This design was run with modified .lib files in place of the original ASAP7 PDK's. Gate delays, capacitances and power were changed (see the excerpt below), so these are not the results of the original ASAP7. The PDK's .lef, .gds and wire RC files are unchanged.

$ cat config.mk
export PLATFORM = asap7
export DESIGN_NAME = lz_sym_unpacker
export DESIGN_NICKNAME = d
export VERILOG_FILES = /design/src/rtl/lz_pkg.sv /design/src/rtl/lz_sym_unpacker.sv
export SDC_FILE = /design/constraint.sdc
export NUM_CORES = 1
export LEC_CHECK = 0
export ABC_AREA = 0
export BUFFER_PORTS_ARGS = -buffer_cell BUFx2_ASAP7_75t_R
export CORE_MARGIN = 1.5
export CORE_UTILIZATION = 45
export CORNER = WC
export DETAILED_ROUTE_END_ITERATION = 8
export HOLD_SLACK_MARGIN = 5.0
export PLACE_DENSITY = 0.63
export SYNTH_ARGS = -nofsm -noshare
export SYNTH_HDL_FRONTEND = slang
export SYNTH_SLANG_ARGS = --single-unit
export WC_NLDM_LIB_FILES = /design/modified/asap7sc7p5t_AO_RVT_SS_nldm_211120.lib /design/modified/asap7sc7p5t_INVBUF_RVT_SS_nldm_220122.lib /design/modified/asap7sc7p5t_OA_RVT_SS_nldm_211120.lib /design/modified/asap7sc7p5t_SIMPLE_RVT_SS_nldm_211120.lib /design/modified/asap7sc7p5t_SEQ_RVT_SS_nldm_220123.lib
$ cat constraint.sdc
# times in ps, capacitances in fF
create_clock -name clk -period 2580 [get_ports clk]
set_input_delay 129 -clock clk [delete_from_list [all_inputs] [get_ports clk]]
set_output_delay 129 -clock clk [all_outputs]
set_load 3 [all_outputs]
$ cat src/rtl/lz_pkg.sv
// Symbol map and state encoding shared by the inflate front end and lz_extractor.
package lz_pkg;

  localparam logic [4:0] SYM_EOB       = 5'd16;
  localparam logic [4:0] SYM_LEN_BASE  = 5'd17;
  localparam logic [4:0] SYM_DIST_BASE = 5'd25;

  typedef enum logic [1:0] {
    IDLE,
    RUN,
    EOB_WAIT
  } lz_state_e;

  // Length codes share extra-bit counts in pairs; distance codes step by one.
  function automatic logic [2:0] ext_len(input logic [4:0] sym);
    if (sym >= SYM_DIST_BASE) begin
      return 3'(sym - SYM_DIST_BASE);
    end else if (sym >= SYM_LEN_BASE) begin
      return 3'((sym - SYM_LEN_BASE) >> 1);
    end else begin
      return 3'd0;
    end
  endfunction

endpackage

$ cat src/rtl/lz_sym_unpacker.sv
// Unpacks an LSB-first byte stream into 5-bit LZ symbols plus extra bits,
// realigning to a byte boundary after each EOB token.
//   state    | meaning
//   IDLE     | buffer and token slot cleared, waiting for en
//   RUN      | appending bytes and extracting tokens
//   EOB_WAIT | EOB token held in the slot, appends only, until it handshakes
module lz_sym_unpacker
  import lz_pkg::*;
#(
  parameter int BUF_W = 24,
  parameter int CNT_W = 5
) (
  input  logic       clk,
  input  logic       rst_n,
  input  logic       en,
  input  logic       byte_vld,
  input  logic [7:0] byte_in,
  output logic       byte_rdy,
  output logic       data_in_vld,
  output logic [4:0] data_in,
  output logic [5:0] ext_bits,
  input  logic       data_in_rdy,
  output logic       eob_done
);

  lz_state_e        state_q, state_d;
  logic [BUF_W-1:0] bbuf_q, bbuf_d;
  logic [CNT_W-1:0] cnt_q, cnt_d;
  logic             vld_q, vld_d;
  logic [4:0]       sym_q, sym_d;
  logic [5:0]       ext_q, ext_d;

  logic [4:0]       sym_head;
  logic [2:0]       ext_n;
  logic [5:0]       ext_mask;
  logic [CNT_W-1:0] need, align, consumed, rem;
  logic             slot_free, take_byte, extract, is_eob;

  assign sym_head  = bbuf_q[4:0];
  assign ext_n     = ext_len(sym_head);
  assign ext_mask  = ~(6'h3F << ext_n);
  assign need      = CNT_W'(5) + CNT_W'(ext_n);
  assign is_eob    = (sym_head == SYM_EOB);
  // Bits left in the partially consumed byte once the 5-bit EOB is removed.
  assign align     = (cnt_q - CNT_W'(5)) & CNT_W'(7);

  assign byte_rdy  = en && (state_q != IDLE) && (cnt_q <= CNT_W'(16));
  assign take_byte = byte_vld && byte_rdy;
  assign slot_free = !vld_q || data_in_rdy;
  assign extract   = en && (state_q == RUN) && (cnt_q >= CNT_W'(5)) &&
                     (cnt_q >= need) && slot_free;
  assign consumed  = extract ? (is_eob ? need + align : need) : '0;
  assign rem       = cnt_q - consumed;

  assign data_in_vld = vld_q;
  assign data_in     = sym_q;
  assign ext_bits    = ext_q;
  assign eob_done    = en && (state_q == EOB_WAIT) && vld_q && data_in_rdy;

  always_comb begin
    state_d = state_q;
    bbuf_d  = bbuf_q >> consumed;
    cnt_d   = rem;
    vld_d   = vld_q;
    sym_d   = sym_q;
    ext_d   = ext_q;

    if (take_byte) begin
      bbuf_d = bbuf_d | (BUF_W'(byte_in) << rem);
      cnt_d  = rem + CNT_W'(8);
    end

    if (extract) begin
      vld_d = 1'b1;
      sym_d = sym_head;
      ext_d = bbuf_q[10:5] & ext_mask;
    end else if (data_in_rdy) begin
      vld_d = 1'b0;
    end

    case (state_q)
      IDLE:     state_d = RUN;
      RUN:      if (extract && is_eob) state_d = EOB_WAIT;
      EOB_WAIT: if (vld_q && data_in_rdy) state_d = RUN;
      default:  state_d = IDLE;
    endcase

    if (!en || state_q == IDLE) begin
      bbuf_d = '0;
      cnt_d  = '0;
      vld_d  = 1'b0;
      sym_d  = '0;
      ext_d  = '0;
    end
    if (!en) state_d = IDLE;
  end

  always_ff @(posedge clk or negedge rst_n) begin
    if (!rst_n) begin
      state_q <= IDLE;
      bbuf_q  <= '0;
      cnt_q   <= '0;
      vld_q   <= 1'b0;
      sym_q   <= '0;
      ext_q   <= '0;
    end else begin
      state_q <= state_d;
      bbuf_q  <= bbuf_d;
      cnt_q   <= cnt_d;
      vld_q   <= vld_d;
      sym_q   <= sym_d;
      ext_q   <= ext_d;
    end
  end

endmodule

$ cat asap7_excerpts/config.mk
# From asap7/config.mk (excerpt)
# A value set with ?= is a default, which the design's own settings replace.
export DONT_USE_CELLS          = *x1p*_ASAP7* *xp*_ASAP7*
export DONT_USE_CELLS          += SDF* ICG*
export IO_PLACER_H             ?= M4
export IO_PLACER_V             ?= M5
export MIN_ROUTING_LAYER       ?= M2
export MIN_CLK_ROUTING_LAYER   ?= M4
export MAX_ROUTING_LAYER       ?= M7
$ cat asap7_excerpts/tech.lef
# From asap7/lef/asap7_tech_1x_201209.lef (excerpt)
LAYER M2
  TYPE ROUTING ;
  DIRECTION HORIZONTAL ;
  WIDTH 0.018 ;
  PITCH 0.045 0.036 ;
END M2
LAYER M3
  TYPE ROUTING ;
  DIRECTION VERTICAL ;
  PITCH 0.036 ;
  WIDTH 0.018 ;
END M3
LAYER M4
  TYPE ROUTING ;
  DIRECTION HORIZONTAL ;
  PITCH 0.048 ;
  WIDTH 0.024 ;
END M4
LAYER M5
  TYPE ROUTING ;
  DIRECTION VERTICAL ;
  PITCH 0.048 ;
  WIDTH 0.024 ;
END M5
LAYER M6
  TYPE ROUTING ;
  DIRECTION HORIZONTAL ;
  PITCH 0.064 ;
  WIDTH 0.032 ;
END M6
LAYER M7
  TYPE ROUTING ;
  DIRECTION VERTICAL ;
  PITCH 0.064 ;
  WIDTH 0.032 ;
  TYPE ROUTING ;
  DIRECTION VERTICAL ;
END M7
# From asap7/lef/asap7sc7p5t_28_R_1x_220121a.lef (excerpt)
SITE asap7sc7p5t
  CLASS CORE ;
  SIZE 0.054 BY 0.270 ;
END asap7sc7p5t
$ cat asap7_excerpts/setRC.tcl
# From asap7/setRC.tcl (excerpt)
# Resistance in kohm and capacitance in fF, per um of wire. Final timing uses extracted values instead.
set_layer_rc -layer M2 -resistance 4.62311E-02 -capacitance 1.84542E-01
set_layer_rc -layer M3 -resistance 3.63251E-02 -capacitance 1.53955E-01
set_layer_rc -layer M4 -resistance 2.03083E-02 -capacitance 1.89434E-01
set_layer_rc -layer M5 -resistance 1.93005E-02 -capacitance 1.71593E-01
set_layer_rc -layer M6 -resistance 1.18619E-02 -capacitance 1.76146E-01
set_layer_rc -layer M7 -resistance 1.25311E-02 -capacitance 1.47030E-01
set_wire_rc -signal -resistance 3.23151E-02 -capacitance 1.73323E-01
set_wire_rc -clock -resistance 5.13971E-02 -capacitance 1.44549E-01
$ cat asap7_excerpts/modified/cells.lib
/* modified .lib (not the original values) */
/* Excerpt of the modified library that the flow read. It holds, for a selection of cell families,
   the type with the most total area after synthesis of the first run. It also covers part of the
   worst setup path after synthesis of the first run. Some of that path's arcs have their delay
   table, with only the index points near the path's slews and loads. Of an arc's conditions, only
   those that set its delay on the path are kept. The other tables are samples, cut to their first
   index points. All files have the units and conditions of the first. Other cells, attributes and
   tables are omitted. */
/* /design/modified/asap7sc7p5t_AO_RVT_SS_nldm_211120.lib (modified) */
library (asap7sc7p5t_AO_RVT_SS_nldm_211120) {
  delay_model : table_lookup;
  capacitive_load_unit (1,ff);
  leakage_power_unit : "1pW";
  time_unit : "1ps";
  voltage_unit : "1V";
  nom_voltage : 0.63;
  lu_table_template (delay_template_7x7_x1) {
    variable_1 : input_net_transition;
    variable_2 : total_output_net_capacitance;
  }
  power_lut_template (power_template_7x7_x1) {
    variable_1 : input_transition_time;
    variable_2 : total_output_net_capacitance;
  }
  cell (AO21x1_ASAP7_75t_R) {
    area : 0.08748;
    leakage_power () {
      value : 1499.84;
    }
    pin (Y) {
      direction : output;
      function : "(A1 * A2) + (B)";
      timing () {
        related_pin : "A1";
        timing_sense : positive_unate;
        timing_type : combinational;
        cell_fall (delay_template_7x7_x1) {
          index_1 ("20, 40");
          index_2 ("1.44, 2.88");
          values ( \
            "65.9479, 79.5263", \
            "76.2364, 89.8294" \
          );
        }
      }
      internal_power () {
        related_pin : "B";
        when : "(!A1 * !A2)";
        rise_power (power_template_7x7_x1) {
          index_1 ("5, 10");
          index_2 ("0.72, 1.44");
          values ( \
            "0.121374, 0.125356", \
            "0.117858, 0.121994" \
          );
        }
      }
    }
    pin (A1) {
      direction : input;
      capacitance : 0.648278;
      rise_capacitance : 0.648278;
      fall_capacitance : 0.638896;
    }
    pin (A2) {
      direction : input;
      capacitance : 0.665598;
      rise_capacitance : 0.665298;
      fall_capacitance : 0.665598;
    }
    pin (B) {
      direction : input;
      capacitance : 0.666718;
      rise_capacitance : 0.66193;
      fall_capacitance : 0.666718;
    }
  }
}
/* /design/modified/asap7sc7p5t_INVBUF_RVT_SS_nldm_220122.lib (modified) */
library (asap7sc7p5t_INVBUF_RVT_SS_nldm_211120) {
  lu_table_template (delay_template_7x7_x1) {
    variable_1 : input_net_transition;
    variable_2 : total_output_net_capacitance;
  }
  cell (BUFx2_ASAP7_75t_R) {
    area : 0.0729;
    leakage_power () {
      value : 1225.84;
    }
    pin (Y) {
      direction : output;
      function : "A";
    }
    pin (A) {
      direction : input;
      capacitance : 0.68884;
      rise_capacitance : 0.68884;
      fall_capacitance : 0.68867;
    }
  }
  cell (BUFx6f_ASAP7_75t_R) {
    area : 0.1458;
    pin (Y) {
      direction : output;
      function : "A";
      timing () {
        related_pin : "A";
        timing_sense : positive_unate;
        timing_type : combinational;
        cell_rise (delay_template_7x7_x1) {
          index_1 ("40, 80");
          index_2 ("5.76, 11.52");
          values ( \
            "62.9921, 74.6862", \
            "79.3897, 91.2499" \
          );
        }
      }
    }
    pin (A) {
      direction : input;
      capacitance : 1.52217;
      rise_capacitance : 1.52217;
      fall_capacitance : 1.52051;
    }
  }
  cell (INVx1_ASAP7_75t_R) {
    area : 0.04374;
    leakage_power () {
      value : 537.44;
    }
    pin (Y) {
      direction : output;
      function : "!A";
    }
    pin (A) {
      direction : input;
      capacitance : 0.526677;
      rise_capacitance : 0.526677;
      fall_capacitance : 0.526082;
    }
  }
  cell (INVx3_ASAP7_75t_R) {
    area : 0.0729;
    pin (Y) {
      direction : output;
      function : "!A";
      timing () {
        related_pin : "A";
        timing_sense : negative_unate;
        timing_type : combinational;
        cell_rise (delay_template_7x7_x1) {
          index_1 ("10, 20, 40");
          index_2 ("1.44, 2.88, 5.76");
          values ( \
            "15.3093, 20.3453, 30.3448", \
            "20.1176, 26.2331, 36.016", \
            "26.5118, 35.0112, 47.8068" \
          );
        }
      }
    }
    pin (A) {
      direction : input;
      capacitance : 1.49437;
      rise_capacitance : 1.49437;
      fall_capacitance : 1.49222;
    }
  }
}
/* /design/modified/asap7sc7p5t_OA_RVT_SS_nldm_211120.lib (modified) */
library (asap7sc7p5t_OA_RVT_SS_nldm_211120) {
  lu_table_template (delay_template_7x7_x1) {
    variable_1 : input_net_transition;
    variable_2 : total_output_net_capacitance;
  }
  cell (OA211x2_ASAP7_75t_R) {
    area : 0.11664;
    pin (Y) {
      direction : output;
      function : "(A1 * B * C) + (A2 * B * C)";
      timing () {
        related_pin : "B";
        timing_sense : positive_unate;
        timing_type : combinational;
        when : "(A1 * A2 * C)";
        cell_fall (delay_template_7x7_x1) {
          index_1 ("10, 20, 40, 80, 160");
          index_2 ("1.44, 2.88");
          values ( \
            "91.8834, 102.404", \
            "97.2958, 107.812", \
            "109.167, 119.676", \
            "134.857, 145.089", \
            "178.371, 189.628" \
          );
        }
      }
    }
    pin (A1) {
      direction : input;
      capacitance : 0.429892;
      rise_capacitance : 0.427551;
      fall_capacitance : 0.429892;
    }
    pin (A2) {
      direction : input;
      capacitance : 0.457333;
      rise_capacitance : 0.457333;
      fall_capacitance : 0.456905;
    }
    pin (B) {
      direction : input;
      capacitance : 0.346695;
      rise_capacitance : 0.346695;
      fall_capacitance : 0.341938;
    }
    pin (C) {
      direction : input;
      capacitance : 0.356398;
      rise_capacitance : 0.356398;
      fall_capacitance : 0.349856;
    }
  }
  cell (OA21x2_ASAP7_75t_R) {
    area : 0.10206;
    leakage_power () {
      value : 1497.41;
    }
    pin (Y) {
      direction : output;
      function : "(A1 * B) + (A2 * B)";
    }
    pin (A1) {
      direction : input;
      capacitance : 0.487355;
      rise_capacitance : 0.482914;
      fall_capacitance : 0.487355;
    }
    pin (A2) {
      direction : input;
      capacitance : 0.515778;
      rise_capacitance : 0.515778;
      fall_capacitance : 0.515038;
    }
    pin (B) {
      direction : input;
      capacitance : 0.505028;
      rise_capacitance : 0.505028;
      fall_capacitance : 0.49927;
    }
  }
}
/* /design/modified/asap7sc7p5t_SIMPLE_RVT_SS_nldm_211120.lib (modified) */
library (asap7sc7p5t_SIMPLE_RVT_SS_nldm_211120) {
  lu_table_template (delay_template_7x7_x1) {
    variable_1 : input_net_transition;
    variable_2 : total_output_net_capacitance;
  }
  power_lut_template (power_template_7x7_x1) {
    variable_1 : input_transition_time;
    variable_2 : total_output_net_capacitance;
  }
  cell (AND2x2_ASAP7_75t_R) {
    area : 0.08748;
    leakage_power () {
      value : 1874.52;
    }
    pin (Y) {
      direction : output;
      function : "(A * B)";
      timing () {
        related_pin : "A";
        timing_sense : positive_unate;
        timing_type : combinational;
        cell_rise (delay_template_7x7_x1) {
          index_1 ("5, 10");
          index_2 ("1.44, 2.88, 5.76");
          values ( \
            "33.4313, 40.1346, 51.9412", \
            "35.116, 41.816, 53.6309" \
          );
        }
      }
      internal_power () {
        related_pin : "B";
        rise_power (power_template_7x7_x1) {
          index_1 ("5, 10, 20");
          index_2 ("1.44, 2.88");
          values ( \
            "0.118021, 0.123163", \
            "0.116577, 0.121379", \
            "0.113559, 0.118006" \
          );
        }
      }
    }
    pin (A) {
      direction : input;
      capacitance : 0.545945;
      rise_capacitance : 0.545945;
      fall_capacitance : 0.533328;
    }
    pin (B) {
      direction : input;
      capacitance : 0.598273;
      rise_capacitance : 0.597663;
      fall_capacitance : 0.598273;
    }
  }
  cell (FAx1_ASAP7_75t_R) {
    area : 0.20412;
    leakage_power () {
      value : 2184.29;
    }
    pin (CON) {
      direction : output;
      function : "(!A * !B) + (!A * !CI) + (!B * !CI)";
      timing () {
        related_pin : "B";
        timing_sense : negative_unate;
        timing_type : combinational;
        when : "(A * !CI)";
        cell_fall (delay_template_7x7_x1) {
          index_1 ("40, 80");
          index_2 ("1.44, 2.88");
          values ( \
            "43.3993, 57.2096", \
            "56.975, 72.1452" \
          );
        }
      }
    }
    pin (SN) {
      direction : output;
      function : "(A * B * !CI) + (A * !B * CI) + (!A * B * CI) + (!A * !B * !CI)";
    }
    pin (A) {
      direction : input;
      capacitance : 1.93363;
      rise_capacitance : 1.93363;
      fall_capacitance : 1.92984;
    }
    pin (B) {
      direction : input;
      capacitance : 2.11574;
      rise_capacitance : 2.11456;
      fall_capacitance : 2.11574;
    }
    pin (CI) {
      direction : input;
      capacitance : 1.60551;
      rise_capacitance : 1.60022;
      fall_capacitance : 1.60551;
    }
  }
  cell (NAND2x1_ASAP7_75t_R) {
    area : 0.08748;
    leakage_power () {
      value : 815.92;
    }
    pin (Y) {
      direction : output;
      function : "(!A) + (!B)";
      timing () {
        related_pin : "A";
        timing_sense : negative_unate;
        timing_type : combinational;
        cell_rise (delay_template_7x7_x1) {
          index_1 ("80, 160");
          index_2 ("1.44, 2.88");
          values ( \
            "71.7524, 91.807", \
            "97.6393, 124.909" \
          );
        }
      }
    }
    pin (A) {
      direction : input;
      capacitance : 1.12838;
      rise_capacitance : 1.12838;
      fall_capacitance : 1.08875;
    }
    pin (B) {
      direction : input;
      capacitance : 1.12782;
      rise_capacitance : 1.12771;
      fall_capacitance : 1.12782;
    }
  }
  cell (NOR2x1_ASAP7_75t_R) {
    area : 0.08748;
    leakage_power () {
      value : 865.619;
    }
    pin (Y) {
      direction : output;
      function : "(!A * !B)";
    }
    pin (A) {
      direction : input;
      capacitance : 1.20346;
      rise_capacitance : 1.16876;
      fall_capacitance : 1.20346;
    }
    pin (B) {
      direction : input;
      capacitance : 1.22324;
      rise_capacitance : 1.22324;
      fall_capacitance : 1.22103;
    }
  }
  cell (NOR3x1_ASAP7_75t_R) {
    area : 0.16038;
    pin (Y) {
      direction : output;
      function : "(!A * !B * !C)";
      timing () {
        related_pin : "A";
        timing_sense : negative_unate;
        timing_type : combinational;
        cell_rise (delay_template_7x7_x1) {
          index_1 ("20, 40, 80");
          index_2 ("1.44, 2.88, 5.76");
          values ( \
            "39.2394, 55.9919, 88.7675", \
            "48.2376, 65.9893, 98.5762", \
            "58.9121, 82.1983, 119.101" \
          );
        }
      }
    }
    pin (A) {
      direction : input;
      capacitance : 1.58291;
      rise_capacitance : 1.58291;
      fall_capacitance : 1.5769;
    }
    pin (B) {
      direction : input;
      capacitance : 1.5344;
      rise_capacitance : 1.4884;
      fall_capacitance : 1.5344;
    }
    pin (C) {
      direction : input;
      capacitance : 1.47665;
      rise_capacitance : 1.42163;
      fall_capacitance : 1.47665;
    }
  }
  cell (OR2x2_ASAP7_75t_R) {
    area : 0.08748;
    pin (Y) {
      direction : output;
      function : "(A) + (B)";
      timing () {
        related_pin : "A";
        timing_sense : positive_unate;
        timing_type : combinational;
        cell_rise (delay_template_7x7_x1) {
          index_1 ("40, 80, 160");
          index_2 ("1.44, 2.88, 5.76");
          values ( \
            "57.6897, 65.5375, 79.8683", \
            "74.2769, 82.3019, 96.7348", \
            "97.73, 106.297, 120.808" \
          );
        }
      }
    }
    pin (A) {
      direction : input;
      capacitance : 0.638596;
      rise_capacitance : 0.627268;
      fall_capacitance : 0.638596;
    }
    pin (B) {
      direction : input;
      capacitance : 0.657208;
      rise_capacitance : 0.657208;
      fall_capacitance : 0.65585;
    }
  }
  cell (OR3x1_ASAP7_75t_R) {
    area : 0.08748;
    leakage_power () {
      value : 540.783;
    }
    pin (Y) {
      direction : output;
      function : "(A) + (B) + (C)";
    }
    pin (A) {
      direction : input;
      capacitance : 0.741392;
      rise_capacitance : 0.741392;
      fall_capacitance : 0.740393;
    }
    pin (B) {
      direction : input;
      capacitance : 0.689719;
      rise_capacitance : 0.680817;
      fall_capacitance : 0.689719;
    }
    pin (C) {
      direction : input;
      capacitance : 0.690422;
      rise_capacitance : 0.678362;
      fall_capacitance : 0.690422;
    }
  }
  cell (TIEHIx1_ASAP7_75t_R) {
    area : 0.04374;
    leakage_power () {
      value : 0.857675;
    }
    pin (H) {
      direction : output;
      function : "1";
    }
  }
  cell (XNOR2x2_ASAP7_75t_R) {
    area : 0.16038;
    leakage_power () {
      value : 2427.17;
    }
    pin (Y) {
      direction : output;
      function : "(A * B) + (!A * !B)";
      timing () {
        related_pin : "B";
        timing_sense : negative_unate;
        timing_type : combinational;
        when : "!A";
        cell_fall (delay_template_7x7_x1) {
          index_1 ("80, 160");
          index_2 ("2.88, 5.76");
          values ( \
            "102.295, 114.671", \
            "118.314, 130.644" \
          );
        }
      }
    }
    pin (A) {
      direction : input;
      capacitance : 1.08263;
      rise_capacitance : 1.08165;
      fall_capacitance : 1.08263;
    }
    pin (B) {
      direction : input;
      capacitance : 1.03055;
      rise_capacitance : 1.03055;
      fall_capacitance : 0.928378;
    }
  }
}
/* /design/modified/asap7sc7p5t_SEQ_RVT_SS_nldm_220123.lib (modified) */
library (asap7sc7p5t_SEQ_RVT_SS_nldm_220123) {
  lu_table_template (delay_template_7x7) {
    variable_1 : input_net_transition;
    variable_2 : total_output_net_capacitance;
  }
  power_lut_template (passive_power_template_7x1) {
    variable_1 : input_transition_time;
  }
  cell (DFFASRHQNx1_ASAP7_75t_R) {
    area : 0.37908;
    leakage_power () {
      value : 1761.93;
    }
    pin (QN) {
      direction : output;
      function : "IQN";
      timing () {
        related_pin : "CLK";
        timing_sense : non_unate;
        timing_type : rising_edge;
        cell_fall (delay_template_7x7) {
          index_1 ("5, 10, 20");
          index_2 ("1.44, 2.88, 5.76, 11.52");
          values ( \
            "97.7713, 113.244, 135.644, 171.25", \
            "99.7912, 115.268, 137.652, 173.297", \
            "103.8, 119.282, 141.676, 177.299" \
          );
        }
      }
    }
    pin (CLK) {
      direction : input;
      capacitance : 0.499079;
      rise_capacitance : 0.499079;
      fall_capacitance : 0.498405;
      internal_power () {
        when : "(!D * !RESETN * !SETN * !QN)";
        rise_power (passive_power_template_7x1) {
          index_1 ("5, 10, 20");
          values ( \
            "0.222881, 0.221231, 0.218616" \
          );
        }
      }
    }
    pin (D) {
      direction : input;
      capacitance : 0.606983;
      rise_capacitance : 0.606983;
      fall_capacitance : 0.599947;
    }
    pin (RESETN) {
      direction : input;
      capacitance : 0.809629;
      rise_capacitance : 0.809629;
      fall_capacitance : 0.806226;
    }
    pin (SETN) {
      direction : input;
      capacitance : 1.18037;
      rise_capacitance : 1.18037;
      fall_capacitance : 1.17978;
    }
    ff (IQN,IQNN) {
      clear : "!SETN";
      clocked_on : "CLK";
      next_state : "!D";
      preset : "!RESETN";
    }
  }
}
Results with the modified .lib:
### Yosys cells after proc, flatten, opt, wreduce, memory -nomap -nowiden

Index checks and enable logic that the tools add are counted.

* register bits after elaboration: 43
* bits in latches: 0
* RAM bits: 0
* memory bits (read-only): 0
* input bits: 13
* output and inout bits: 14
* word-level logic and storage cells: 69
* memories: 0

* add/subtract/negate cells: 7
* multiply operators: 0
* div/mod/pow operators: 0
* order comparisons: 5
* equal/unequal tests: 5
* shift operators: 3
* mux-type cells: 19
* bitwise logic cells: 3
* reductions and logical operators: 21

Operator list (number)
* $mux W24: 2
* $mux W5: 6
* $or A24 B24 Y24: 1
* $shl A8 B5 Y24: 1
* $shr A24 B5 Y24: 1
* $logic_and A1 B1 Y1: 12
* $mux W6: 2
* $ge A5 B5 Y1 const B: 2
* $and A6 B6 Y6: 1
* $mux W2: 3
* $mux W3: 2
* $ne A3 B2 Y1 const B: 2
* $not A6 Y6: 1
* $pmux W2 S3: 1
* $shl A6 B3 Y6 const A: 1
* $add A4 B3 Y5: 1
* $add A5 B4 Y5 const B: 1
* $eq A5 B5 Y1 const B: 1
* $ge A5 B3 Y1 const B: 1
* $ge A5 B4 Y1: 1
* $le A5 B5 Y1 const B: 1
* $sub A5 B5 Y5: 1
* $add A3 B3 Y4 const A: 1
* $reduce_bool A2 Y1: 2
* 11 further kinds: 15

### Longest topological paths before layout

Gate-level depths: netlist of the first run.

* depth in word-level cells: 13
* depth in mapped cells: 23
* depth with buffers taken out: 18

### Worst setup path after synthesis of the first run

Ideal clock, no wire load.

* path kind: register to register
* start point: register bbuf_q[3]
* end point: register bbuf_q[16]
* data arrival time: 1879.2 ps
* slack: 686.4 ps
* stages on the path, launching flop included: 23
* buffers on the path: 5
* path through: DFFASRHQNx1 BUFx6f AO21x1 NOR3x1 XNOR2x2 INVx1 FAx1 OR2x2 NAND2x1 OA211x2 BUFx6f INVx3 BUFx6f BUFx6f FAx1 INVx1 NAND2x1 AO21x1 AO21x1 OAI21x1 AO221x1 OA211x2 BUFx3

* cells in the longest elaborated chain, start to end: 13

Ends and longest elaborated chain
* from (decl): RTL line lz_sym_unpacker.sv:27 `logic [BUF_W-1:0] bbuf_q, bbuf_d;`
* from (signal assigned): RTL line lz_sym_unpacker.sv:108 `bbuf_q <= bbuf_d;`
* $sub A4 B1 Y4 or $ge A5 B5 Y1 (tied branches): RTL line lz_pkg.sv:19, lz_pkg.sv:18
* $mux W3: RTL line lz_pkg.sv:18 `end else if (sym >= SYM_LEN_BASE) begin`
* $mux W3: RTL line lz_pkg.sv:16 `if (sym >= SYM_DIST_BASE) begin`
* $add A3 B3 Y4: RTL line lz_sym_unpacker.sv:42 `assign need = CNT_W'(5) + CNT_W'(ext_n);`
* $ge A5 B4 Y1: RTL line lz_sym_unpacker.sv:51 `(cnt_q >= need) && slot_free;`
* $logic_and A1 B1 Y1: RTL line lz_sym_unpacker.sv:50 `assign extract = en && (state_q == RUN) && (cnt_q >= CNT_W'(5)) &&`
* $logic_and A1 B1 Y1: RTL line lz_sym_unpacker.sv:51
* $mux W5: RTL line lz_sym_unpacker.sv:52 `assign consumed = extract ? (is_eob ? need + align : need) : '0;`
* $sub A5 B5 Y5: RTL line lz_sym_unpacker.sv:53 `assign rem = cnt_q - consumed;`
* $shl A8 B5 Y24: RTL line lz_sym_unpacker.sv:69 `bbuf_d = bbuf_d | (BUF_W'(byte_in) << rem);`
* $or A24 B24 Y24: RTL line lz_sym_unpacker.sv:69
* $mux W24 (*): RTL line lz_sym_unpacker.sv:68 `if (take_byte) begin`
* $mux W24 (*): RTL line lz_sym_unpacker.sv:88 `if (!en || state_q == IDLE) begin`
* via bbuf_d[16]: RTL line lz_sym_unpacker.sv:27

The timed path passes the listed nets; every way through them passes the cells marked *.
A chain may end at the register's enable or synchronous reset.

### Worst setup path after layout of the first run

* start point: register bbuf_q[3]
* end point: register bbuf_q[14]

Same word-level chain as after synthesis.

### The excerpt's cells in the synthesized netlist of the first run

Instances and area
* DFFASRHQNx1: number 43, total area 16.300 µm²
* AND2x2: number 72, total area 6.299 µm²
* AO21x1: number 59, total area 5.161 µm²
* OA21x2: number 45, total area 4.593 µm²
* OA211x2: number 26, total area 3.033 µm²
* NAND2x1: number 28, total area 2.449 µm²
* BUFx2: number 28, total area 2.041 µm²
* OR3x1: number 22, total area 1.925 µm²
* XNOR2x2: number 10, total area 1.604 µm²
* INVx1: number 33, total area 1.443 µm²
* BUFx6f: number 9, total area 1.312 µm²
* NOR2x1: number 15, total area 1.312 µm²
* OR2x2: number 12, total area 1.050 µm²
* FAx1: number 3, total area 0.612 µm²
* NOR3x1: number 2, total area 0.321 µm²
* INVx3: number 1, total area 0.073 µm²
* TIEHIx1: number 1, total area 0.044 µm²
* other types (29): number 166, total area 20.106 µm²
* all cells: number 575, total area 69.678 µm²

### Cell delays on the worst setup path before layout of the first run

Ideal clock, no wire load.

* path kind: register to register
* clock arrival at the launching flip-flop: 0.0 ps

Arcs
* DFFASRHQNx1: arc CLK->QN, transitions rise->fall, input slew 0.0 ps, load 4.82 fF, cell delay 126.4 ps, output arrival 126.4 ps
* BUFx6f: arc A->Y, transitions fall->fall, input slew 85.3 ps, load 7.20 fF, cell delay 89.8 ps, output arrival 216.1 ps
* AO21x1: arc A1->Y, transitions fall->fall, input slew 38.8 ps, load 2.84 fF, cell delay 88.8 ps, output arrival 304.9 ps
* NOR3x1: arc A->Y, transitions fall->rise, input slew 62.5 ps, load 2.92 fF, cell delay 75.6 ps, output arrival 380.5 ps
* XNOR2x2: arc B->Y, transitions rise->fall, input slew 109.6 ps, load 3.89 fF, cell delay 112.6 ps, output arrival 493.1 ps
* INVx1: arc A->Y, transitions fall->rise, input slew 44.3 ps, load 1.93 fF, cell delay 49.9 ps, output arrival 543.0 ps
* FAx1: arc A->SN, transitions rise->rise, input slew 61.5 ps, load 1.80 fF, cell delay 102.5 ps, output arrival 645.5 ps
* OR2x2: arc A->Y, transitions rise->rise, input slew 111.9 ps, load 3.41 fF, cell delay 94.5 ps, output arrival 740.1 ps
* NAND2x1: arc B->Y, transitions rise->fall, input slew 50.2 ps, load 2.13 fF, cell delay 46.6 ps, output arrival 786.6 ps
* OA211x2: arc B->Y, transitions fall->fall, input slew 53.8 ps, load 1.52 fF, cell delay 118.6 ps, output arrival 905.3 ps
* BUFx6f: arc A->Y, transitions fall->fall, input slew 42.1 ps, load 6.18 fF, cell delay 69.3 ps, output arrival 974.6 ps
* INVx3: arc A->Y, transitions fall->rise, input slew 31.8 ps, load 3.89 fF, cell delay 35.5 ps, output arrival 1010.0 ps
* BUFx6f: arc A->Y, transitions rise->rise, input slew 42.8 ps, load 8.57 fF, cell delay 69.8 ps, output arrival 1079.9 ps
* BUFx6f: arc A->Y, transitions rise->rise, input slew 46.8 ps, load 6.79 fF, cell delay 67.9 ps, output arrival 1147.8 ps
* FAx1: arc B->CON, transitions rise->fall, input slew 40.1 ps, load 1.61 fF, cell delay 45.1 ps, output arrival 1192.8 ps
* FAx1: arc CON->SN, transitions fall->rise, input slew 60.5 ps, load 1.22 fF, cell delay 41.1 ps, output arrival 1233.9 ps
* INVx1: arc A->Y, transitions rise->fall, input slew 88.8 ps, load 6.58 fF, cell delay 108.1 ps, output arrival 1342.0 ps
* NAND2x1: arc A->Y, transitions fall->rise, input slew 128.0 ps, load 1.78 fF, cell delay 93.0 ps, output arrival 1435.1 ps
* AO21x1: arc A2->Y, transitions rise->rise, input slew 104.4 ps, load 1.93 fF, cell delay 93.0 ps, output arrival 1528.1 ps
* AO21x1: arc A1->Y, transitions rise->rise, input slew 61.4 ps, load 1.11 fF, cell delay 66.5 ps, output arrival 1594.6 ps
* OAI21x1: arc B->Y, transitions rise->fall, input slew 41.0 ps, load 1.04 fF, cell delay 39.5 ps, output arrival 1634.1 ps
* AO221x1: arc A2->Y, transitions fall->fall, input slew 56.7 ps, load 0.34 fF, cell delay 88.4 ps, output arrival 1722.5 ps
* OA211x2: arc B->Y, transitions fall->fall, input slew 29.8 ps, load 0.80 fF, cell delay 98.4 ps, output arrival 1820.9 ps
* BUFx3: arc A->Y, transitions fall->fall, input slew 36.0 ps, load 0.60 fF, cell delay 58.3 ps, output arrival 1879.2 ps

* data arrival time: 1879.2 ps
* data required time: 2565.6 ps
* slack: 686.4 ps

Results with the modified .lib:
==> results of run 1 <==
routing by layer:
metal,wire [um],up-vias
M1,-,2135
M2,695,3291
M3,886,454
M4,196,29
M5,23,2
M6,0,0
M7,0,-
how the worst max path moves through the flow:
| stage | endpoint | slack [ps] | startpoint |
|---|---|---|---|
| 2_1_floorplan | bbuf_q[16]$_DFF_PN0_ | 686 | bbuf_q[3]$_DFF_PN0_ |
| 3_3_place_gp | bbuf_q[14]$_DFF_PN0_ | 446 | bbuf_q[3]$_DFF_PN0_ |
| 3_5_place_dp | bbuf_q[14]$_DFF_PN0_ | 381 | bbuf_q[3]$_DFF_PN0_ |
| 4_1_cts | bbuf_q[14]$_DFF_PN0_ | 362 | bbuf_q[3]$_DFF_PN0_ |
| 5_1_grt | bbuf_q[14]$_DFF_PN0_ | 270 | bbuf_q[3]$_DFF_PN0_ |
| 6_report | bbuf_q[14]$_DFF_PN0_ | 327 | bbuf_q[3]$_DFF_PN0_ |
kinds of logic after synthesis:
logic type	share of synthesized area, %
simple gates	26.6
fa+ha+maj	0.879
flops	23.4
xor+xnor	2.53
other cells	0.0628
buf+inv	8.47
compound gates	38.1
through the flow:
stage / instance area, sq um / hold WS, ps / instances
2_1_floorplan: 71.5 / 98.2 / 617
3_3_place_gp: 72.8 / 132 / 699
3_5_place_dp: 72.8 / 133 / 699
4_1_cts: 73.6 / 15.3 / 708
5_1_grt: 73.6 / 10.9 / 708
6_report: 73.6 / 20.5 / 708
registers in the layout, indices dropped and copies added (netlist names):
signal	flops
bbuf_q	24
cnt_q	5
data_in	5
data_in_vld	1
ext_bits	6
state_q	2
power by group:
group          switching [mW]  total (mW)  internal (mW)
Sequential           0.000306     0.00933        0.00899
Combinational         0.00283     0.00547        0.00194
Clock                 0.00635     0.00994        0.00358
cell type report:
cell class,instances,share of cell area (%)
clock buffers,5,0.693
well taps,90,3.57
flip-flops and latches,43,22.1
tie cells,43,2.55
inverters,37,2.30
clock inverters,3,0.376
multi-input cells,448,64.4
repair buffers,39,3.92
cells in the final DEF, fill, tap and decap left out, types with 3 or more instances in the layout:
cell type | Yosys | final
OA31x2 | 7 | 7
DFFASRHQNx1 | 43 | 43
AO221x1 | 20 | 20
NOR2x1 | 15 | 15
AND3x1 | 35 | 35
NAND2x1 | 28 | 28
AND4x1 | 5 | 5
AND2x2 | 72 | 72
AOI21x1 | 15 | 15
AOI211x1 | 5 | 5
BUFx2 | 28 | 37
TIEHIx1 | 1 | 43
AND5x1 | 3 | 3
BUFx4 | 1 | 6
NAND2x2 | 3 | 3
INVx2 | 3 | 4
OR3x1 | 22 | 22
OA211x2 | 26 | 26
OR2x2 | 12 | 12
AO21x1 | 59 | 59
OA21x2 | 45 | 45
OAI21x1 | 14 | 14
XNOR2x2 | 10 | 10
INVx1 | 33 | 33
OA22x2 | 3 | 3
AO22x1 | 4 | 4
AO32x1 | 20 | 19
FAx1 | 3 | 3
OR4x1 | 5 | 5
AO21x2 | 3 | 3
critical path: cells and delay by family (launching register included):
kind / cells / cell delay (ps)
AND/OR/NAND/NOR: 6 / 581
XOR/XNOR: 1 / 97
buffers and inverters: 5 / 598
adder cells (fa/ha/maj): 2 / 251
flip-flops: 1 / 200
AO/OA/AOI/OAI: 5 / 508
==> impl_metrics.env, run 1 <==
export IMPL_status="finished clean"
export IMPL_globalRoute_busiestLayer="M2"
export IMPL_timing_final_ws_setup_ps=327
export IMPL_power_uw=24.7
export IMPL_grt_util_m4_pct=1.88
export IMPL_synth_seq_cells=43
export IMPL_netlist_cell_type_count=46
export IMPL_critical_path_type="reg2reg"
export IMPL_hold_path_endpoint="state_q[0]$_DFFE_PN0P_"
export IMPL_critPathMaxFanout=23
export IMPL_tritoncts_clock_tree="built"
export IMPL_r2r_setup_slack_ps=327
export IMPL_worstSetupEndpointType="flip-flop"
export IMPL_drt_wirelength_per_cell_um=2.55
export IMPL_dp_final_hpwl_um=1350
export IMPL_die_height_um=15.4
export IMPL_clock_buffers_created_by_tritoncts=5
export IMPL_final_hold_viol_count=0
export IMPL_fp_rows=45
export IMPL_leakage_nw=740
export IMPL_regArea_sq_um=16.3
export IMPL_groute_usage_overall_pct=8.85
export IMPL_synth_seq_area_share_pct=23.4
export IMPL_crit_top_cell="INVx1"
export IMPL_maximum_number_of_pins_on_one_net_before_global_route_repair=25
export IMPL_use_m3_pct=17.9
export IMPL_critPathSlowestCell="DFFASRHQNx1"
export IMPL_max_freq_mhz=444
export IMPL_die_x_um=15.4
export IMPL_clk_transition_reported_paths_ps=79
export IMPL_synth_async_sr_flop_share_pct=100
export IMPL_netlist_top_cells_area="DFFASRHQNx1 23%, AND2x2 9.0%, AO21x1 7.4%, OA21x2 6.6%, AND3x1 4.4%"
export IMPL_antenna_cells_inserted=0
export IMPL_clock_tree_buffer_depth=2
export IMPL_grt_setup_unrepaired="no"
export IMPL_dr_total_vias=5911
export IMPL_finalCoreUtilization_pct=48.8
export IMPL_peakVddDrop_v=0.000159
export IMPL_worst_pin_slew_ps=273
export IMPL_grt_ovfl_total=0
export IMPL_post_cts_resized=0
export IMPL_yosysTopAreaCell="DFFASRHQNx1"
export IMPL_timing_critical_path_cells="INVx1 > AND3x1 > NOR3x1 > XNOR2x2 > INVx1 > FAx1 > OR2x2 > NAND2x1 > OA211x2 > INVx3 > FAx1 > BUFx2 > INVx1 > NAND2x1 > AOI21x1 > OR4x1 > OA211x2 > OA21x2 > OA21x2"
export IMPL_route_detailed_drc=0
export IMPL_floorplan_io_pins=27
export IMPL_synth_cells_most_frequent="72 x AND2x2, 59 x AO21x1, 45 x OA21x2, 43 x DFFASRHQNx1, 35 x AND3x1"
export IMPL_max_stage_delay_ps=200
export IMPL_post_cts_setup_buffers=0
export IMPL_place_ws_ps=381
export IMPL_drt_first_pass_iters=4
export IMPL_final_setup_skew_ps=13.6
export IMPL_drt_wl_total_um=1800
export IMPL_synth_warning_count=1
export IMPL_core_area_sq_um=151
export IMPL_drive_gt1_share_pct=39.0
export IMPL_dominantRegCellSynth="DFFASRHQNx1"
export IMPL_worst_r2r_path_depth=19
export IMPL_cts_htree_levels=2
export IMPL_initial_util_pct=46.2
export IMPL_fillCellCount=812
export IMPL_vias_in_the_first_global_route=5019
export IMPL_final_nets=633
export IMPL_r2r_end="bbuf_q[14]$_DFF_PN0_"
export IMPL_routed_via_density=8.35
export IMPL_floorplan_die_area_sq_um=238
export IMPL_tns_ps=0
export IMPL_multi_input_comb_area_sq_um=47.4
export IMPL_hp_start="en"
export IMPL_cts_hold_fix_buffers=1
export IMPL_fin_crit_ps=2253
export IMPL_synth_area_per_cell_sq_um=0.121
export IMPL_power_per_cell_area_mw_per_mm2=336
export IMPL_area_growth_syn_to_layout_pct=5.65
export IMPL_cp_required_ps=2747
export IMPL_remaining_antenna_violation_count_after_routing=0
export IMPL_synth_most_common_cell="AND2x2"
export IMPL_port_buffers=26
export IMPL_depth_of_the_worst_hold_timing_path=2
export IMPL_hold_path_class="in2reg"
export IMPL_worst_ep_arrival_time_ps=2420
export IMPL_worstSkewPairLatency_ps=170
export IMPL_synthesis_instances=575
export IMPL_synth_top_cell_area_share_pct=23.4
export IMPL_slew_headroom_pct=14.6
export IMPL_drtIter0Drc=150
export IMPL_grt_pass1_wl_um=2750
export IMPL_startpoint_type="flip-flop"
export IMPL_cts_root_buf="BUFx4"
export IMPL_use_m2_pct=21.5
export IMPL_synth_cell_area_sq_um=69.7
export IMPL_maxSlewViolCount=0
export IMPL_post_route_period_util_pct=87.3
export IMPL_timing_rr_start="bbuf_q[3]$_DFF_PN0_"
export IMPL_numClockSinks=43
export IMPL_drv_max_cap_violation_count=0
export IMPL_gp_routability_congestion=0.580
export IMPL_setup_viol_count_final=0
(Power assumes the default switching activity.)
==> run 2, diff against run 1 <==
--- a/config.mk
+++ b/config.mk
@@ -11,6 +11,7 @@
 export CORE_UTILIZATION = 45
 export CORNER = WC
 export DETAILED_ROUTE_END_ITERATION = 8
+export GPL_TIMING_DRIVEN = 0
 export HOLD_SLACK_MARGIN = 5.0
 export PLACE_DENSITY = 0.63
 export SYNTH_ARGS = -nofsm -noshare
==> constraint.sdc (replaced) <==
# times in ps, capacitances in fF
create_clock -name clk -period 2670 [get_ports clk]
set_input_delay 133.5 -clock clk [delete_from_list [all_inputs] [get_ports clk]]
set_output_delay 133.5 -clock clk [all_outputs]
set_load 3 [all_outputs]
Results with the modified .lib:
==> run 2 against run 1 <==
Against the previous run:
- clock power shrank 8.8%
- via count is 3.1% higher
- first-iteration DRC count increased by 6.0%
- clock skew fell by 2.7 ps
- largest power group unchanged
- register-to-register slack better by 180 ps
- utilization increased by 2.6 points
==> impl_metrics.env, run 2 (synthesized netlist as in run 1, its figures left out) <==
export IMPL_cp_required_ps=2836
export IMPL_fin_hold_ws_ps=16.9
export IMPL_initial_util_pct=46.2
export IMPL_dr_total_vias=6092
export IMPL_drt_wirelength_per_cell_um=2.55
export IMPL_numClockSinks=43
export IMPL_worst_ep_arrival_time_ps=2327
export IMPL_cts_root_buf="BUFx4"
export IMPL_fillCellCount=876
export IMPL_power_uw=23.8
export IMPL_die_x_um=15.4
export IMPL_floorplan_io_pins=27
export IMPL_status="finished clean"
export IMPL_gp_routability_congestion=0.606
export IMPL_drt_first_pass_iters=4
export IMPL_setup_worst_path_start="bbuf_q[3]$_DFF_PN0_"
export IMPL_slew_headroom_pct=28.3
export IMPL_share_comb_of_total_power_pct=24.6
export IMPL_worstSkewPairLatency_ps=167
export IMPL_switching_power_uw=8.91
export IMPL_floorplan_die_area_sq_um=238
export IMPL_timing_rr_start="bbuf_q[3]$_DFF_PN0_"
export IMPL_die_height_um=15.4
export IMPL_sequentialPowerShare_pct=37.3
export IMPL_dp_final_hpwl_um=1500
export IMPL_groute_usage_overall_pct=9.45
export IMPL_area_growth_syn_to_layout_pct=11.3
export IMPL_regArea_sq_um=16.3
export IMPL_register_bank_with_the_most_flops="bbuf_q"
export IMPL_drtIter0Drc=159
export IMPL_fin_crit_ps=2161
export IMPL_antenna_cells_inserted=0
export IMPL_r2r_end="bbuf_q[16]$_DFF_PN0_"
export IMPL_drt_wl_total_um=1900
export IMPL_tritoncts_clock_tree="built"
export IMPL_maximum_number_of_pins_on_one_net_before_global_route_repair=21
export IMPL_critical_path_type="reg2reg"
export IMPL_cts_htree_levels=2
export IMPL_grt_ovfl_total=0
export IMPL_worst_pin_slew_ps=229
export IMPL_clk_transition_reported_paths_ps=72
export IMPL_layout_cells_most_common_list="72 x AND2x2, 59 x AO21x1, 56 x BUFx2, 45 x OA21x2"
export IMPL_max_ffs_per_register=24
export IMPL_maxSlewViolCount=0
export IMPL_drive_gt1_share_pct=42.3
export IMPL_critPathMaxFanout=10
export IMPL_post_cts_resized=0
export IMPL_clock_tree_buffer_depth=2
export IMPL_grt_setup_unrepaired="no"
export IMPL_tns_ps=0
export IMPL_worst_r2r_path_depth=22
export IMPL_mostFrequentLayoutCell="AND2x2"
export IMPL_r2r_setup_slack_ps=509
export IMPL_final_setup_skew_ps=10.8
export IMPL_startpoint_type="flip-flop"
export IMPL_power_clock_fraction_pct=38.1
export IMPL_final_hold_viol_count=0
export IMPL_peakVddDrop_v=0.000163
export IMPL_netSwitchingFraction_pct=37.4
export IMPL_clock_buffers_created_by_tritoncts=5
export IMPL_finalNonFillerCells=745
export IMPL_hold_path_class="in2async"
export IMPL_post_route_period_util_pct=80.9
export IMPL_core_area_sq_um=151
export IMPL_timing_final_ws_setup_ps=509
export IMPL_setup_viol_count_final=0
export IMPL_final_nets=671
export IMPL_max_freq_mhz=463
export IMPL_vias_in_the_first_global_route=5437
export IMPL_drv_max_cap_violation_count=0
export IMPL_power_per_cell_area_mw_per_mm2=307
export IMPL_port_buffers=26
export IMPL_grt_pass1_wl_um=2920
export IMPL_remaining_antenna_violation_count_after_routing=0
export IMPL_route_detailed_drc=0
export IMPL_worstSetupEndpointType="flip-flop"
export IMPL_internal_power_uw=14.1
export IMPL_routed_via_density=8.18
export IMPL_fp_rows=45
export IMPL_multi_input_comb_area_sq_um=47.4
export IMPL_leakage_nw=810
export IMPL_place_ws_ps=551
export IMPL_place_inst=735
[run 2: routing by layer]
metal	routed length (um)	GRT usage, %	vias up
M7	0	0	-
M6	0	0	0
M5	36	1.95	0
M4	221	2.13	42
M3	958	19.6	477
M2	684	21.9	3363
M1	-	-	2210
[run 2: how the worst max path moves through the flow]
stage / slack [ps] / end / cells past startpoint
final: 509 / bbuf_q[16]$_DFF_PN0_ / 22
after floorplan: 776 / bbuf_q[16]$_DFF_PN0_ / 22
after global routing: 459 / bbuf_q[16]$_DFF_PN0_ / 22
after CTS: 535 / bbuf_q[16]$_DFF_PN0_ / 22
after global placement: 559 / bbuf_q[16]$_DFF_PN0_ / 22
after detailed placement: 551 / bbuf_q[16]$_DFF_PN0_ / 22
[run 2: power by group through the flow]
| stage | logic [mW] | clock network (mW) | registers [mW] |
|---|---|---|---|
| 6_report | 0.00586 | 0.00907 | 0.00889 |
| 5_1_grt | 0.00611 | 0.00957 | 0.00890 |
| 4_1_cts | 0.00581 | 0.00912 | 0.00889 |
| 3_5_place_dp | 0.00578 | 0 | 0.00919 |
| 3_3_place_gp | 0.00558 | 0 | 0.00919 |
| 2_1_floorplan | 0.00438 | 0 | 0.00917 |
[run 2: critical path, stage by stage (launching register included)]
cell and delay (ps):
DFFASRHQNx1 158, BUFx6f 96, AO21x1 97, NOR3x1 94
XNOR2x2 123, INVx1 55, FAx1 109, OR2x2 100
NAND2x1 58, OA211x2 132, BUFx6f 74, INVx3 43
BUFx6f 78, BUFx6f 75, FAx1 125, INVx1 148
NAND2x1 111, AO21x1 99, AO21x1 70, OAI21x1 44
AO221x1 92, OA211x2 102, BUFx3 61
[run 2: layout make-up]
cell class / count / area share, %
Clock buffer: 5 / 0.658
Tap cell: 90 / 3.38
Sequential cell: 43 / 21.0
Tie cell: 43 / 2.43
Multi-Input combinational cell: 448 / 61.2
Timing Repair Buffer: 31 / 3.25
Inverter: 37 / 2.18
Buffer: 46 / 5.43
Clock inverter: 2 / 0.489
[run 2: what timing repair did]
action,in CTS,in global routing
setup buffers,0,0
hold endpoints to repair,8,0
hold buffers,1,0
[run 2: metrics by stage]
step	utilization [%]	area (sq um)
floorplan	-	71.5
global placement	50.4	76.0
detailed placement	50.7	76.4
CTS	51.3	77.4
global route	51.4	77.6
finish	51.4	77.6
